### src/rtl/wave_lut_if.sv
// wave_lut_if: sample-source bus between phase stage, quarter-sine ROM and waveform generator
//   s_clk, en, addr, wave_sel, amp : sample strobe and per-sample controls into the generator
//   rom_addr / rom_data            : quarter-wave ROM read port (sync read, 1 clk latency)
//   dout / dout_vld                : scaled signed sample and its 1-clk valid pulse
interface wave_lut_if #(
    parameter int DW     = 16,
    parameter int ROM_AW = 10,
    parameter int AMP_W  = 9
);
    logic              s_clk;
    logic              en;
    logic [11:0]       addr;
    logic [1:0]        wave_sel;
    logic [AMP_W-1:0]  amp;
    logic [ROM_AW-1:0] rom_addr;
    logic [14:0]       rom_data;
    logic [DW-1:0]     dout;
    logic              dout_vld;
    modport master (output s_clk, en, addr, wave_sel, amp, rom_data, input rom_addr, dout, dout_vld);
    modport slave  (input s_clk, en, addr, wave_sel, amp, rom_data, output rom_addr, dout, dout_vld);
endinterface

### src/rtl/wave_lut_gen.sv
// wave_lut_gen: converts a 12-bit phase address into an amplitude-scaled sine/triangle/saw/square sample
//   clk, rst : system clock, synchronous active-high reset
//   bus      : wave_lut_if slave (strobe/controls in, ROM read port, dout/dout_vld out)
module wave_lut_gen #(
    parameter int DW     = 16,
    parameter int ROM_AW = 10,
    parameter int AMP_W  = 9
) (
    input logic       clk,
    input logic       rst,
    wave_lut_if.slave bus
);
    localparam logic signed [26:0] SMAX = 27'(2 ** (DW - 1) - 1);
    localparam logic signed [26:0] SMIN = 27'(-(2 ** (DW - 1)));
    logic [2:0]              sync_q, sync_d;
    logic [3:0]              vld_q, vld_d;
    logic [11:0]             addr0_q, addr0_d, addr1_q, addr1_d, addr2_q, addr2_d;
    logic [1:0]              sel0_q, sel0_d, sel1_q, sel1_d, sel2_q, sel2_d;
    logic [AMP_W-1:0]        amp0_q, amp0_d, amp1_q, amp1_d, amp2_q, amp2_d, amp3_q, amp3_d;
    logic [ROM_AW-1:0]       mag1_q, mag1_d, mag2_q, mag2_d;
    logic signed [16:0]      w3_q, w3_d;
    logic [DW-1:0]           dout_q, dout_d;
    logic                    dout_vld_q, dout_vld_d;
    logic                    cap;
    logic signed [16:0]      mag;
    logic signed [26:0]      p, r;
    always_comb begin
        sync_d     = {sync_q[1:0], bus.s_clk};
        cap        = sync_q[1] & ~sync_q[2] & bus.en;
        vld_d      = {vld_q[2:0], cap};
        addr0_d    = cap ? bus.addr : addr0_q;
        sel0_d     = cap ? bus.wave_sel : sel0_q;
        amp0_d     = cap ? bus.amp : amp0_q;
        // odd quadrants read the quarter table backwards
        mag1_d     = addr0_q[ROM_AW] ? ~addr0_q[ROM_AW-1:0] : addr0_q[ROM_AW-1:0];
        addr1_d    = addr0_q;
        sel1_d     = sel0_q;
        amp1_d     = amp0_q;
        addr2_d    = addr1_q;
        sel2_d     = sel1_q;
        amp2_d     = amp1_q;
        mag2_d     = mag1_q;
        mag        = (sel2_q == 2'd0) ? $signed({2'b0, bus.rom_data}) : $signed({2'b0, mag2_q, mag2_q[9:5]});
        w3_d       = sel2_q[1] ? (sel2_q[0] ? (addr2_q[11] ? -17'sd32767 : 17'sd32767)
                                            : $signed({{2{~addr2_q[11]}}, addr2_q[10:0], 4'b0}))
                               : (addr2_q[11] ? -mag : mag);
        amp3_d     = amp2_q;
        p          = w3_q * $signed({1'b0, amp3_q});
        r          = (p + 27'sd128) >>> 8;
        dout_d     = vld_q[3] ? ((r > SMAX) ? SMAX[DW-1:0] : (r < SMIN) ? SMIN[DW-1:0] : r[DW-1:0]) : dout_q;
        dout_vld_d = vld_q[3];
    end
    always_ff @(posedge clk) begin
        if (rst) begin
            // all-ones keeps a high s_clk from looking like a fresh edge once reset releases
            sync_q     <= 3'b111;
            vld_q      <= '0;
            addr0_q    <= '0;
            addr1_q    <= '0;
            addr2_q    <= '0;
            sel0_q     <= '0;
            sel1_q     <= '0;
            sel2_q     <= '0;
            amp0_q     <= '0;
            amp1_q     <= '0;
            amp2_q     <= '0;
            amp3_q     <= '0;
            mag1_q     <= '0;
            mag2_q     <= '0;
            w3_q       <= '0;
            dout_q     <= '0;
            dout_vld_q <= 1'b0;
        end else begin
            sync_q     <= sync_d;
            vld_q      <= vld_d;
            addr0_q    <= addr0_d;
            addr1_q    <= addr1_d;
            addr2_q    <= addr2_d;
            sel0_q     <= sel0_d;
            sel1_q     <= sel1_d;
            sel2_q     <= sel2_d;
            amp0_q     <= amp0_d;
            amp1_q     <= amp1_d;
            amp2_q     <= amp2_d;
            amp3_q     <= amp3_d;
            mag1_q     <= mag1_d;
            mag2_q     <= mag2_d;
            w3_q       <= w3_d;
            dout_q     <= dout_d;
            dout_vld_q <= dout_vld_d;
        end
    end
    assign bus.rom_addr = mag1_q;
    assign bus.dout     = dout_q;
    assign bus.dout_vld = dout_vld_q;
endmodule

### src/flat_wrapper.sv
// flat-port wrapper written by rule: the top's interface ports become plain ports
module wave_lut_gen_flat 
#(
    parameter int DW     = 16,
    parameter int ROM_AW = 10,
    parameter int AMP_W  = 9
)
  (clk, rst, bus_s_clk, bus_en, bus_addr, bus_wave_sel, bus_amp, bus_rom_data, bus_rom_addr, bus_dout, bus_dout_vld);
  wave_lut_if #(.DW(DW), .ROM_AW(ROM_AW), .AMP_W(AMP_W)) bus_i ();
  input logic clk;
  input logic rst;
  input wire logic [$bits(bus_i.s_clk)-1:0] bus_s_clk;
  input wire logic [$bits(bus_i.en)-1:0] bus_en;
  input wire logic [$bits(bus_i.addr)-1:0] bus_addr;
  input wire logic [$bits(bus_i.wave_sel)-1:0] bus_wave_sel;
  input wire logic [$bits(bus_i.amp)-1:0] bus_amp;
  input wire logic [$bits(bus_i.rom_data)-1:0] bus_rom_data;
  output wire logic [$bits(bus_i.rom_addr)-1:0] bus_rom_addr;
  output wire logic [$bits(bus_i.dout)-1:0] bus_dout;
  output wire logic [$bits(bus_i.dout_vld)-1:0] bus_dout_vld;
  assign bus_i.s_clk = bus_s_clk;
  assign bus_i.en = bus_en;
  assign bus_i.addr = bus_addr;
  assign bus_i.wave_sel = bus_wave_sel;
  assign bus_i.amp = bus_amp;
  assign bus_i.rom_data = bus_rom_data;
  assign bus_rom_addr = bus_i.rom_addr;
  assign bus_dout = bus_i.dout;
  assign bus_dout_vld = bus_i.dout_vld;
  wave_lut_gen #(.DW(DW), .ROM_AW(ROM_AW), .AMP_W(AMP_W)) u_core (.clk(clk), .rst(rst), .bus(bus_i));
endmodule
### config.mk
export PLATFORM = ihp-sg13g2
export DESIGN_NAME = wave_lut_gen_flat
export DESIGN_NICKNAME = d
export VERILOG_FILES = /design/src/rtl/wave_lut_if.sv /design/src/rtl/wave_lut_gen.sv /design/src/flat_wrapper.sv
export SDC_FILE = /design/constraint.sdc
export NUM_CORES = 1
export LEC_CHECK = 0
export ABC_AREA = 1
export ABC_CLOCK_PERIOD_IN_PS = 3780
export BUFFER_PORTS_ARGS = -buffer_cell sg13g2_buf_2
export CAP_MARGIN = 40
export CORE_MARGIN = 35
export CORE_UTILIZATION = 63
export DETAILED_ROUTE_END_ITERATION = 10
export PLACE_DENSITY = 0.91
export SETUP_SLACK_MARGIN = 0.1
export SYNTH_ARGS = -nofsm -noshare
export SYNTH_HDL_FRONTEND = slang
export SYNTH_SLANG_ARGS = --single-unit
### constraint.sdc
create_clock -name clk -period 3.78 [get_ports clk]
set_input_delay 0.756 -clock clk [delete_from_list [all_inputs] [get_ports clk]]
set_output_delay 0.756 -clock clk [all_outputs]
set_load 0.01 [all_outputs]
Yosys cells after proc, flatten, opt, wreduce, memory -nomap -nowiden
Index checks and enable logic that the tools add are counted.
{"block": "totals", "register_bits": 139, "latchBits": 0, "ram_bits": 0, "romBits": 0, "inputBits": 42, "out_inout_bits": 27, "wordCells": 36, "n_memories": 0}
{"block": "classes", "add_sub_neg": 2, "n_mul": 1, "div_mod_pow": 0, "n_lt_le_gt_ge": 2, "eq_ne": 0, "shifts": 0, "muxes": 8, "n_bitwise": 5, "reduce_logical": 1}
{"op": "$mux 17", "count": 4}
{"op": "$mux 16", "count": 2}
{"op": "$add 27x9->27 const B", "count": 1}
{"op": "$mul 17x10->27", "count": 1}
{"op": "$gt 19x16->1 const B", "count": 1}
{"op": "$lt 19x16->1 const B", "count": 1}
{"op": "$neg 17->17", "count": 1}
{"op": "$mux 15", "count": 1}
{"op": "$mux 10", "count": 1}
{"op": "$not 10->10", "count": 1}
{"op": "$and 1x1->1", "count": 2}
{"op": "$logic_not 2->1", "count": 1}
{"op": "$not 1->1", "count": 2}

Depth between registers and ports, before layout
Gate-level depths: netlist of the first run.
{"block": "logic_depth", "ltp_word": 5, "depth_mapped": 47, "mapped_depth_nobuf": 44}

Worst setup path before layout of the first run
Ideal clock, no wire load.
{"block": "synth_path", "path_type": "register -> register", "startpoint": "register u_core.amp3_q[2]", "endpoint": "register u_core.dout_q[11], in the netlist u_core.bus.dout[11]", "setup_time_ns": 0.122, "arrival_time_ns": 3.009, "t_required_ns": 3.658, "slack_ns": 0.649, "path_stages_with_launch": 34, "n_path_buf": 4, "path_cell_list": "dfrbpq_1 -> buf_16 -> buf_16 -> nand2_1 -> xor2_1 -> xnor2_1 -> xor2_1 -> xnor2_1 -> xnor2_1 -> xor2_1 -> xor2_1 -> xor2_1 -> xor2_1 -> xnor2_1 -> nand3_1 -> nand2_2 -> nand2_2 -> nand2_2 -> nand2_2 -> nand2_2 -> nand3_1 -> nand2_2 -> nand4_1 -> nand2_2 -> nand2_2 -> nand2_2 -> nand2_1 -> nand2_1 -> nand2_1 -> nand2_1 -> buf_8 -> buf_8 -> nand2_1 -> a21oi_2"}
{"block": "synth_between", "elab_chain_cells": 5, "elab_cells_between_ends": 6, "cone_classes": "add/sub (1); mul (1); order compare (2); mux (2)"}
{"element": "start: declaration", "line_no": "wave_lut_gen.sv:19", "rtl": "logic [AMP_W-1:0] amp0_q, amp0_d, amp1_q, amp1_d, amp2_q, amp2_d, amp3_q, amp3_d;"}
{"element": "start signal: assignment", "line_no": "wave_lut_gen.sv:85", "rtl": "amp3_q <= amp3_d;"}
{"element": "$mul 17x10->27 (*)", "line_no": "wave_lut_gen.sv:48", "rtl": "p = w3_q * $signed({1'b0, amp3_q});"}
{"element": "$add 27x9->27 (*)", "line_no": "wave_lut_gen.sv:49", "rtl": "r = (p + 27'sd128) >>> 8;"}
{"element": "$lt 19x16->1", "line_no": "wave_lut_gen.sv:50", "rtl": "dout_d = vld_q[3] ? ((r > SMAX) ? SMAX[DW-1:0] : (r < SMIN) ? SMIN[DW-1:0] : r[DW-1:0]) : dout_q;"}
{"element": "$mux 16", "line_no": "wave_lut_gen.sv:50"}
{"element": "$mux 16 (*)", "line_no": "wave_lut_gen.sv:50"}
{"element": "end signal: assignment", "line_no": "wave_lut_gen.sv:89", "rtl": "dout_q <= dout_d;"}
{"element": "end: declaration", "line_no": "wave_lut_gen.sv:22", "rtl": "logic [DW-1:0] dout_q, dout_d;"}
Mark *: on every way between the ends. The rest lies on a longest branch, timed or not.
A chain may end at the register's enable or synchronous reset.

Final worst setup path of the first run
{"block": "layout_path", "startpoint": "register u_core.w3_q[4]", "endpoint": "register u_core.dout_q[5], in the netlist u_core.bus.dout[5]"}
{"block": "layout_between", "elab_chain_cells": 5, "elab_cells_between_ends": 6, "cone_classes": "add/sub (1); mul (1); order compare (2); mux (2)"}
{"element": "start: declaration", "line_no": "wave_lut_gen.sv:21", "rtl": "logic signed [16:0] w3_q, w3_d;"}
{"element": "start signal: assignment", "line_no": "wave_lut_gen.sv:88", "rtl": "w3_q <= w3_d;"}
{"element": "$mul 17x10->27 (*)", "line_no": "wave_lut_gen.sv:48"}
{"element": "$add 27x9->27 (*)", "line_no": "wave_lut_gen.sv:49"}
{"element": "$lt 19x16->1", "line_no": "wave_lut_gen.sv:50"}
{"element": "$mux 16", "line_no": "wave_lut_gen.sv:50"}
{"element": "$mux 16 (*)", "line_no": "wave_lut_gen.sv:50"}
Marks and branches as above.

==> impl_results.md, run 1 <==
* Status: complete, but fails checks
* Failing checks: fanout limit, setup timing
* CP Launch Type: flip-flop
* Critical Path Start: u_core.w3_q[4]
* Clock root buffer: buf_8
* Tap cells at 0
* Die area at 0.0645 sq mm
* Wire length on Metal2 at 22800 um
* Hold WS at 0.257 ns
* Height of the die at 254 um
* Pins Over Slew Limit at 0
* TritonCTS clock tree: done
* DRC violations left at 0
* Initial core utilization at 65.3%
* Worst reg2reg startpoint: u_core.w3_q[4]
* Final HPWL DP at 30200 um
* CP Class: flip-flop to flip-flop
* Synth top area share at 31.7%
* Cell depth of the worst flop-to-flop path at 36
* H-tree levels at 5
* Routed length on Metal4 at 3370 um
* Final Cell Area at 0.0249 sq mm
* N_diodes at 0
* Vias/cell at 5.68
* TritonRoute pass-1 iters at 5
* Most frequent cells in the layout: 245 x nand2_1, 171 x inv_1, 138 x tiehi
* Fill cell count at 1347
* Area grow syn2layout at 16.8%
* GRT Resource Usage Total at 7.91%
* Final hold viol count at 0
* Worst Skew at 0.00839 ns
* RSZ-0062 raised after global routing: yes
* Final setup violation count at 1
* Total Wirelength at 42300 um
* Critical path's largest stage delay at 0.22 ns
* Antenna violations before repair at 0
* Leading cell type in the layout, fill and taps excluded: nand2_1
* Highest routed layer: Metal5
* Io pins at 69
* Syn avg cell area at 12.9 sq um
* Worst R2R End: u_core.bus.dout[5]
* Die X at 254 um
* Cell mode on critical path: buf_1
* Max clock buf depth at 3
* DP Cell Count at 1846
* Peak supply drop at 4700 uV
* R2R Setup Slk at -0.08 ns
* Sequential area share after synthesis at 31.7%
* Mapped cell area at 0.0213 sq mm
* Static leakage at 669 nW
* Critical Path RT at 4.03 ns
* Worst slew pin tran at 0.339 ns
* Placeable core area at 0.0327 sq mm
* Vias in the first global route at 10238
* CTS sink cnt at 138
* Num CTS Buffers at 49
* Vias at 11359
* First-pass GRT wire length at 62700 um
* Power per Cell Area at 160 mW/mm^2
* Iteration-0 DRC Markers at 674
* Total placed instance area at 0.0223 sq mm
* Setup TNS Final at -0.0836 ns
* Later-pin clock latency in the skew report at 0.37 ns
* Share of cells above drive strength 1 at 14.2%
* Total gr overflow at 0
* WL/cell at 21.1 um
* Critical path peak fanout at 4
* Synth unique cells at 33
* Largest delay share family, worst path: XOR/XNOR gates
* Pin count of the biggest net entering global routing at 17
* Core Util, Final at 76.3%
* Final Power at 3.97 mW
* DR WL Metal3 at 16100 um
* Worst slew margin at 86.5%
* Worst Setup End Kind: flip-flop
* Worst Hold Class: flip-flop to flip-flop
* Shortest period the worst path allows at 3.86 ns
* Maxcap violations at 0
* Worst Setup EP: u_core.bus.dout[5]
* Final WS setup at -0.0836 ns
* Max-fanout violation count at 1
* Final Wtd Congestion at 0.525
* Register area at 0.00679 sq mm
* CP max stage cell: dfrbpq_2
* Non-filler cells, final at 2000
* CP arrival at 4.12 ns
* Synth Instances at 1655
* Ys Warns at 1
* Max frequency at 0.259 GHz
* Port Buffers at 68
* Antenna viol nets, final at 0
* Worst path bufs/invs at 19
* CTS clock-pin slew for the worst setup and hold paths at 0.03 ns
* NumNets Final at 2034
* Critical path depth at 36
* Footprint of the multi-input gates at 0.0126 sq mm
* Post-synth top area cell: dfrbpq_1
* Register bit total from synthesis at 138
* Final cycle utilization of the critical path at 102%
* DP Worst Slack at -0.0151 ns
* Floorplan row count at 47
* Dominant cells by area after synthesis: dfrbpq_1 32%, nand2_1 9.0%, xnor2_1 8.4%
==> cells in the mapped netlist (all sizes together) <==
cell type / n
nand3: 87
tiehi: 1
xor2: 123
buf: 79
nor3: 11
or2: 2
a22oi: 10
a21oi: 147
a221oi: 2
and2: 44
nand3b: 7
a21o: 34
inv: 170
dfrbpq: 138
xnor2: 124
nor2: 141
o21ai: 76
dlygate4sd2: 2
nor2b: 103
nand4: 2
nand2b: 29
nand2: 322
and3: 1
==> final cells by class <==
type | count | area share (%)
tie | 138 | 4.02
clock inverter | 10 | 0.219
sequential | 138 | 27.3
multi-input combinational | 1265 | 50.6
inverter | 170 | 3.78
timing repair buffer | 230 | 8.05
clock buffer | 49 | 6.04
==> sequential cells by signal, indices dropped and copies added (netlist names), 3 cells and up <==
register	cells
u_core.sync_q	3
u_core.bus.dout	16
u_core.addr0_q	12
u_core.amp0_q	9
u_core.addr1_q	12
u_core.w3_q	16
u_core.amp3_q	9
u_core.mag2_q	10
u_core.amp2_q	9
u_core.addr2_q	12
u_core.vld_q	4
u_core.amp1_q	9
u_core.bus.rom_addr	10
==> worst min path at each step <==
stage | slack [ns] | end | start | cells past startpoint
2_1_floorplan | 0.25 | u_core.addr2_q[0] | u_core.addr1_q[0] | 1
3_3_place_gp | 0.25 | u_core.amp3_q[2] | u_core.amp2_q[2] | 1
3_5_place_dp | 0.25 | u_core.amp3_q[4] | u_core.amp2_q[4] | 1
4_1_cts | 0.25 | u_core.amp3_q[7] | u_core.amp2_q[7] | 1
5_1_grt | 0.26 | u_core.amp2_q[5] | u_core.amp1_q[5] | 1
6_report | 0.26 | u_core.addr2_q[1] | u_core.addr1_q[1] | 1
==> cell families (layout without fill, tap and decap cells) <==
logic type	count (synthesis)	after routing	share of synthesized area (%)
AOI/OAI and AO/OA	269	269	12.6
xor gates and xnor gates	247	247	16.8
buffers and inverters	251	459	9.72
DFF	138	138	31.7
other	1	138	0.0340
and+or+nand+nor	749	749	29.2
==> report_power, final <==
part / internal [mW] / total [mW] / switching [mW]
combinational: 0.0489 / 0.128 / 0.0793
clock: 1.26 / 1.82 / 0.559
sequential: 2.01 / 2.02 / 0.0161
==> repair_timing <==
action,4_1_cts,5_1_grt
resized for setup,5,86
setup buffers,4,91
setup endpoints to repair,15,16
hold buffers,0,0
pin swaps,2,101
==> layer usage <==
metal / vias to the layer above / GRT usage, %
Metal5: - / 0
Metal4: 8 / 0.354
Metal2: 4960 / 20.9
Metal1: 5829 / -
Metal3: 562 / 11.3
No activity file was read; power rests on OpenSTA's default activity.
==> inputs of run 2 (changes only) <==
--- a/config.mk
+++ b/config.mk
@@ -9,8 +9,10 @@
 export ABC_CLOCK_PERIOD_IN_PS = 3780
 export BUFFER_PORTS_ARGS = -buffer_cell sg13g2_buf_2
 export CAP_MARGIN = 40
+export CELL_PAD_IN_SITES_DETAIL_PLACEMENT = 1
+export CELL_PAD_IN_SITES_GLOBAL_PLACEMENT = 2
 export CORE_MARGIN = 35
-export CORE_UTILIZATION = 63
+export CORE_UTILIZATION = 40
 export DETAILED_ROUTE_END_ITERATION = 10
 export PLACE_DENSITY = 0.91
 export SETUP_SLACK_MARGIN = 0.1
==> run 2 against run 1 <==
  * The run ends with fanout limit unresolved
  * Combinational power hardly changed
  * Die area is 40% higher
  * Flip-flop and latch count stayed put
  * Setup slack better by 0.29 ns
  * Sequential power hardly changed
  * Clock power hardly changed
  * Critical path type unchanged
  * Critical endpoint is now u_core.bus.dout[14]
  * Highest routed layer is now Metal4
==> impl_results.md, run 2 (synthesis results as in run 1) <==
* Hold WS at 0.244 ns
* Critical path's largest stage delay at 0.23 ns
* DR WL Metal3 at 18200 um
* Later-pin clock latency in the skew report at 0.38 ns
* Static leakage at 1630 nW
* Worst Skew at 0.0152 ns
* Critical Path RT at 4.02 ns
* Die X at 301 um
* Worst path bufs/invs at 2
* Status: complete, but fails checks
* Port Buffers at 68
* CTS clock-pin slew for the worst setup and hold paths at 0.04 ns
* Failing checks: fanout limit
* Antenna viol nets, final at 0
* Final HPWL DP at 33800 um
* Num CTS Buffers at 49
* Die area at 0.0905 sq mm
* CP Launch Type: flip-flop
* GRT Resource Usage Total at 5.99%
* NumNets Final at 2037
* TritonRoute pass-1 iters at 4
* Floorplan row count at 60
* Placeable core area at 0.0523 sq mm
* Vias/cell at 5.22
* Worst Hold Class: flip-flop to flip-flop
* R2R Setup Slk at 0.20 ns
* Worst slew margin at 85.7%
* Cell depth of the worst flop-to-flop path at 29
* Fill cell count at 3872
* Wire length on Metal2 at 24300 um
* Final hold viol count at 0
* Final cycle utilization of the critical path at 94.6%
* Worst Setup End Kind: flip-flop
* Pins Over Slew Limit at 0
* CTS sink cnt at 138
* Height of the die at 301 um
* Cell mode on critical path: nand2_2
* Worst reg2reg startpoint: u_core.w3_q[4]
* Final WS setup at 0.202 ns
* Max clock buf depth at 3
* Critical path depth at 29
* Worst slew pin tran at 0.359 ns
* CP Class: flip-flop to flip-flop
* N_diodes at 0
* RSZ-0062 raised after global routing: yes
* Power per Cell Area at 160 mW/mm^2
* CP arrival at 3.82 ns
* Worst R2R End: u_core.bus.dout[14]
* Maxcap violations at 0
* Io pins at 69
* Most frequent cells in the layout: 248 x nand2_1, 175 x inv_1, 138 x nor2_1, 138 x buf_1, 138 x tiehi
* Final Cell Area at 0.0249 sq mm
* Leading cell type in the layout, fill and taps excluded: nand2_1
* Iteration-0 DRC Markers at 367
* Peak supply drop at 6270 uV
* Share of cells above drive strength 1 at 13.6%
* Worst Setup EP: u_core.bus.dout[14]
* Total Wirelength at 43100 um
* Largest delay share family, worst path: XOR/XNOR gates
* Final Wtd Congestion at 0.500
* Total placed instance area at 0.0223 sq mm
* Antenna violations before repair at 0
* Vias at 10464
* Final setup violation count at 0
* Highest routed layer: Metal4
* Total gr overflow at 0
* Tap cells at 0
* Pin count of the biggest net entering global routing at 17
* Shortest period the worst path allows at 3.58 ns
* Critical path peak fanout at 6
* Hold Buf Count CTS at 0
* Max frequency at 0.280 GHz
* First-pass GRT wire length at 65900 um
* H-tree levels at 5
* TritonCTS clock tree: done
* CP max stage cell: dfrbpq_2
* Vias in the first global route at 10758
* Critical Path Start: u_core.w3_q[4]
* Clock root buffer: buf_8
* WL/cell at 21.5 um
* Routed length on Metal4 at 553 um
* Area grow syn2layout at 16.8%
* DRC violations left at 0
* Max-fanout violation count at 1
* Initial core utilization at 40.8%
* DP Worst Slack at -0.0794 ns
* Setup TNS Final at 0 ns
-- run 2: cell count changes in the layout (fill, tap and decap cells not counted), sizes merged --
cell and delta:
buf +3
-- run 2: layer usage --
layer   vias to the layer above  track usage [%]
Metal5                        -                0
Metal1                     5846                -
Metal2                     4511             14.8
Metal3                      107             9.65
Metal4                        0                0
-- run 2: worst reg2reg max path, delay by kind of cell (launching register included) --
| family | cells | stage delay, ns |
|---|---|---|
| AO/OA/AOI/OAI | 2 | 0.19 |
| flip-flops | 1 | 0.23 |
| XOR/XNOR | 11 | 1.74 |
| buffers and inverters | 2 | 0.23 |
| AND/OR/NAND/NOR | 14 | 1.05 |
-- run 2: final cells by class --
| class | instances | area, sq um | share of cell area (%) |
|---|---|---|---|
| timing repair buffer | 233 | 2030 | 8.16 |
| clock inverter | 10 | 54.4 | 0.218 |
| multi-input combinational | 1265 | 12600 | 50.5 |
| inverter | 170 | 934 | 3.75 |
| clock buffer | 49 | 1500 | 6.04 |
| tie | 138 | 1000 | 4.02 |
| sequential | 138 | 6790 | 27.3 |
-- run 2: worst min path at each step --
stage / from / endpoint / cells after the start
final: u_core.addr1_q[7] / u_core.addr2_q[7] / 1
after global routing: u_core.addr1_q[7] / u_core.addr2_q[7] / 1
after CTS: u_core.addr1_q[7] / u_core.addr2_q[7] / 1
after detailed placement: u_core.addr1_q[7] / u_core.addr2_q[7] / 1
after global placement: u_core.addr1_q[10] / u_core.addr2_q[10] / 1
after floorplan: u_core.addr1_q[0] / u_core.addr2_q[0] / 1
-- run 2: metrics by stage --
step / power [mW] / instances / util, %
6_report: 4.00 / 2003 / 47.7
5_1_grt: 4.13 / 2003 / 47.7
4_1_cts: 4.02 / 1912 / 45.8
3_5_place_dp: 2.15 / 1851 / 42.8
3_3_place_gp: 2.15 / 1851 / 42.8
2_1_floorplan: 2.12 / 1792 / -
-- run 2: power by group --
| group | internal (mW) | switching [mW] |
|---|---|---|
| registers | 2.01 | 0.0182 |
| logic | 0.0503 | 0.0753 |
| clock network | 1.26 | 0.581 |
| total | 3.32 | 0.675 |
-- run 2: what timing repair did --
item / in CTS / in global routing
pin swaps: 2 / 86
endpoints found under the setup margin: 15 / 16
resized for setup: 5 / 71
setup buffers: 2 / 91
==> inputs of run 3 (changes only) <==
==> constraint.sdc (replaced) <==
create_clock -name clk -period 3.78 [get_ports clk]
set_input_delay 0 -clock clk [delete_from_list [all_inputs] [get_ports clk]]
set_output_delay 0 -clock clk [all_outputs]
set_load 0.01 [all_outputs]
==> run 3 against run 2 <==
  * Clock-buffer cell count unchanged
  * Largest power group unchanged
  * Sequential power hardly changed
  * The flow still finishes with violations (fanout limit)
  * Combinational power up 19%
==> impl_results.md, run 3 (synthesis results as in run 1) <==
* Status: complete, but fails checks
* Failing checks: fanout limit
* Total Wirelength at 43900 um
* Worst Setup End Kind: flip-flop
* Die area at 0.0905 sq mm
* CTS sink cnt at 138
* Wire length on Metal2 at 24800 um
* Non-filler cells, final at 2044
* CP Launch Type: flip-flop
* Iteration-0 DRC Markers at 375
* Power per Cell Area at 157 mW/mm^2
* Floorplan row count at 60
* Pins Over Slew Limit at 0
* Worst R2R End: u_core.bus.dout[14]
* Final WS setup at 0.199 ns
* Cell mode on critical path: nand2_2
* Worst path bufs/invs at 2
* DP Cell Count at 1851
* Cell depth of the worst flop-to-flop path at 29
* GRT Resource Usage Total at 6.10%
* H-tree levels at 5
* Antenna violations before repair at 0
* DR WL Metal3 at 18300 um
* TritonRoute pass-1 iters at 4
* Vias/cell at 5.18
* DRC violations left at 0
* Num CTS Buffers at 49
* Footprint of the multi-input gates at 0.0126 sq mm
* Total placed instance area at 0.0223 sq mm
* Critical Path RT at 4.02 ns
* First-pass GRT wire length at 67300 um
* Register area at 0.00679 sq mm
* Area grow syn2layout at 20.0%
* Worst Skew at 0.0165 ns
* Hold WS at 0.0240 ns
* Critical path's largest stage delay at 0.24 ns
* RSZ-0062 raised after global routing: yes
* Peak supply drop at 6230 uV
* Final hold viol count at 0
* Later-pin clock latency in the skew report at 0.38 ns
* Share of cells above drive strength 1 at 13.4%
* Worst reg2reg startpoint: u_core.w3_q[4]
* Max frequency at 0.279 GHz
* Critical path peak fanout at 6
* Max-fanout violation count at 1
* N_diodes at 0
* WL/cell at 21.5 um
* Final Power at 4.02 mW
* Final setup violation count at 0
* Core Util, Final at 49.0%
* Routed length on Metal4 at 772 um
* Pin count of the biggest net entering global routing at 17
* Final HPWL DP at 33800 um
* Max clock buf depth at 3
* Port Buffers at 68
* NumNets Final at 2078
* Height of the die at 301 um
* Worst slew pin tran at 0.355 ns
* Leading cell type in the layout, fill and taps excluded: nand2_1
* WHS Endpoint: u_core.w3_q[9]
* Antenna viol nets, final at 0
* Maxcap violations at 0
* Fill cell count at 3827
* Initial core utilization at 40.8%
* Final Wtd Congestion at 0.500
* Clock root buffer: buf_8
* Final cycle utilization of the critical path at 94.7%
* R2R Setup Slk at 0.20 ns
* Largest delay share family, worst path: XOR/XNOR gates
* CP max stage cell: dfrbpq_2
* Static leakage at 1600 nW
* DP Worst Slack at -0.0794 ns
* Worst slew margin at 85.8%
* Die X at 301 um
* Placeable core area at 0.0523 sq mm
* TritonCTS clock tree: done
* CTS clock-pin slew for the worst setup and hold paths at 0.03 ns
* Io pins at 69
* Final Cell Area at 0.0256 sq mm
* Hold Startpoint: bus_rom_data[9]
* Most frequent cells in the layout: 248 x nand2_1, 175 x inv_1, 138 x nor2_1, 138 x buf_1, 138 x tiehi
* Hold path depth at 5
* Worst Hold Class: primary input to flip-flop
* CP arrival at 3.82 ns
* Shortest period the worst path allows at 3.58 ns
* Setup TNS Final at 0 ns
* Tap cells at 0
* CP Class: flip-flop to flip-flop
* Vias in the first global route at 10933
* Total gr overflow at 0
* Vias at 10598
-- run 3: worst register-to-register path: cells and delay by family (launching register included) --
kind	cells	stage delay, ns
simple gates	14	1.05
buf+inv	2	0.24
flops	1	0.24
xor+xnor	11	1.73
compound gates	2	0.19
-- run 3: what timing repair did --
item,CTS,global route
hold buffers,41,0
endpoints found under the setup margin,15,16
endpoints found under the hold margin,43,0
gates resized for setup,5,71
setup buffers,2,91
pin swaps,2,86
-- run 3: power by group --
group	internal [mW]	switching, mW	total (mW)
Combinational	0.0706	0.0796	0.150
Sequential	2.01	0.0181	2.03
Clock	1.26	0.581	1.84
-- run 3: final cells by class --
| type | instances | area share [%] |
|---|---|---|
| clock inverters | 10 | 0.213 |
| inverters | 170 | 3.65 |
| clock buffers | 49 | 5.88 |
| repair buffers | 274 | 10.6 |
| tie cells | 138 | 3.91 |
| multi-input cells | 1265 | 49.2 |
| flip-flops and latches | 138 | 26.6 |
-- run 3: routing by layer --
| metal | global-route usage [%] | share of wire [%] | vias up |
|---|---|---|---|
| Metal1 | - | - | 5929 |
| Metal3 | 9.63 | 42 | 110 |
| Metal4 | 0.0188 | 1.8 | 4 |
| Metal5 | 0 | 0.039 | - |
| Metal2 | 15.3 | 57 | 4555 |
-- run 3: worst max-delay path by stage --
stage	slack [ns]	cells past startpoint	start	end
finish	0.20	29	u_core.w3_q[4]	u_core.bus.dout[14]
global route	-0.13	32	u_core.w3_q[1]	u_core.bus.dout[14]
CTS	0.10	38	u_core.w3_q[4]	u_core.bus.dout[14]
detailed placement	-0.08	25	u_core.amp3_q[5]	u_core.bus.dout[6]
global placement	0.01	30	u_core.amp3_q[5]	u_core.bus.dout[5]
floorplan	0.65	33	u_core.amp3_q[2]	u_core.bus.dout[11]
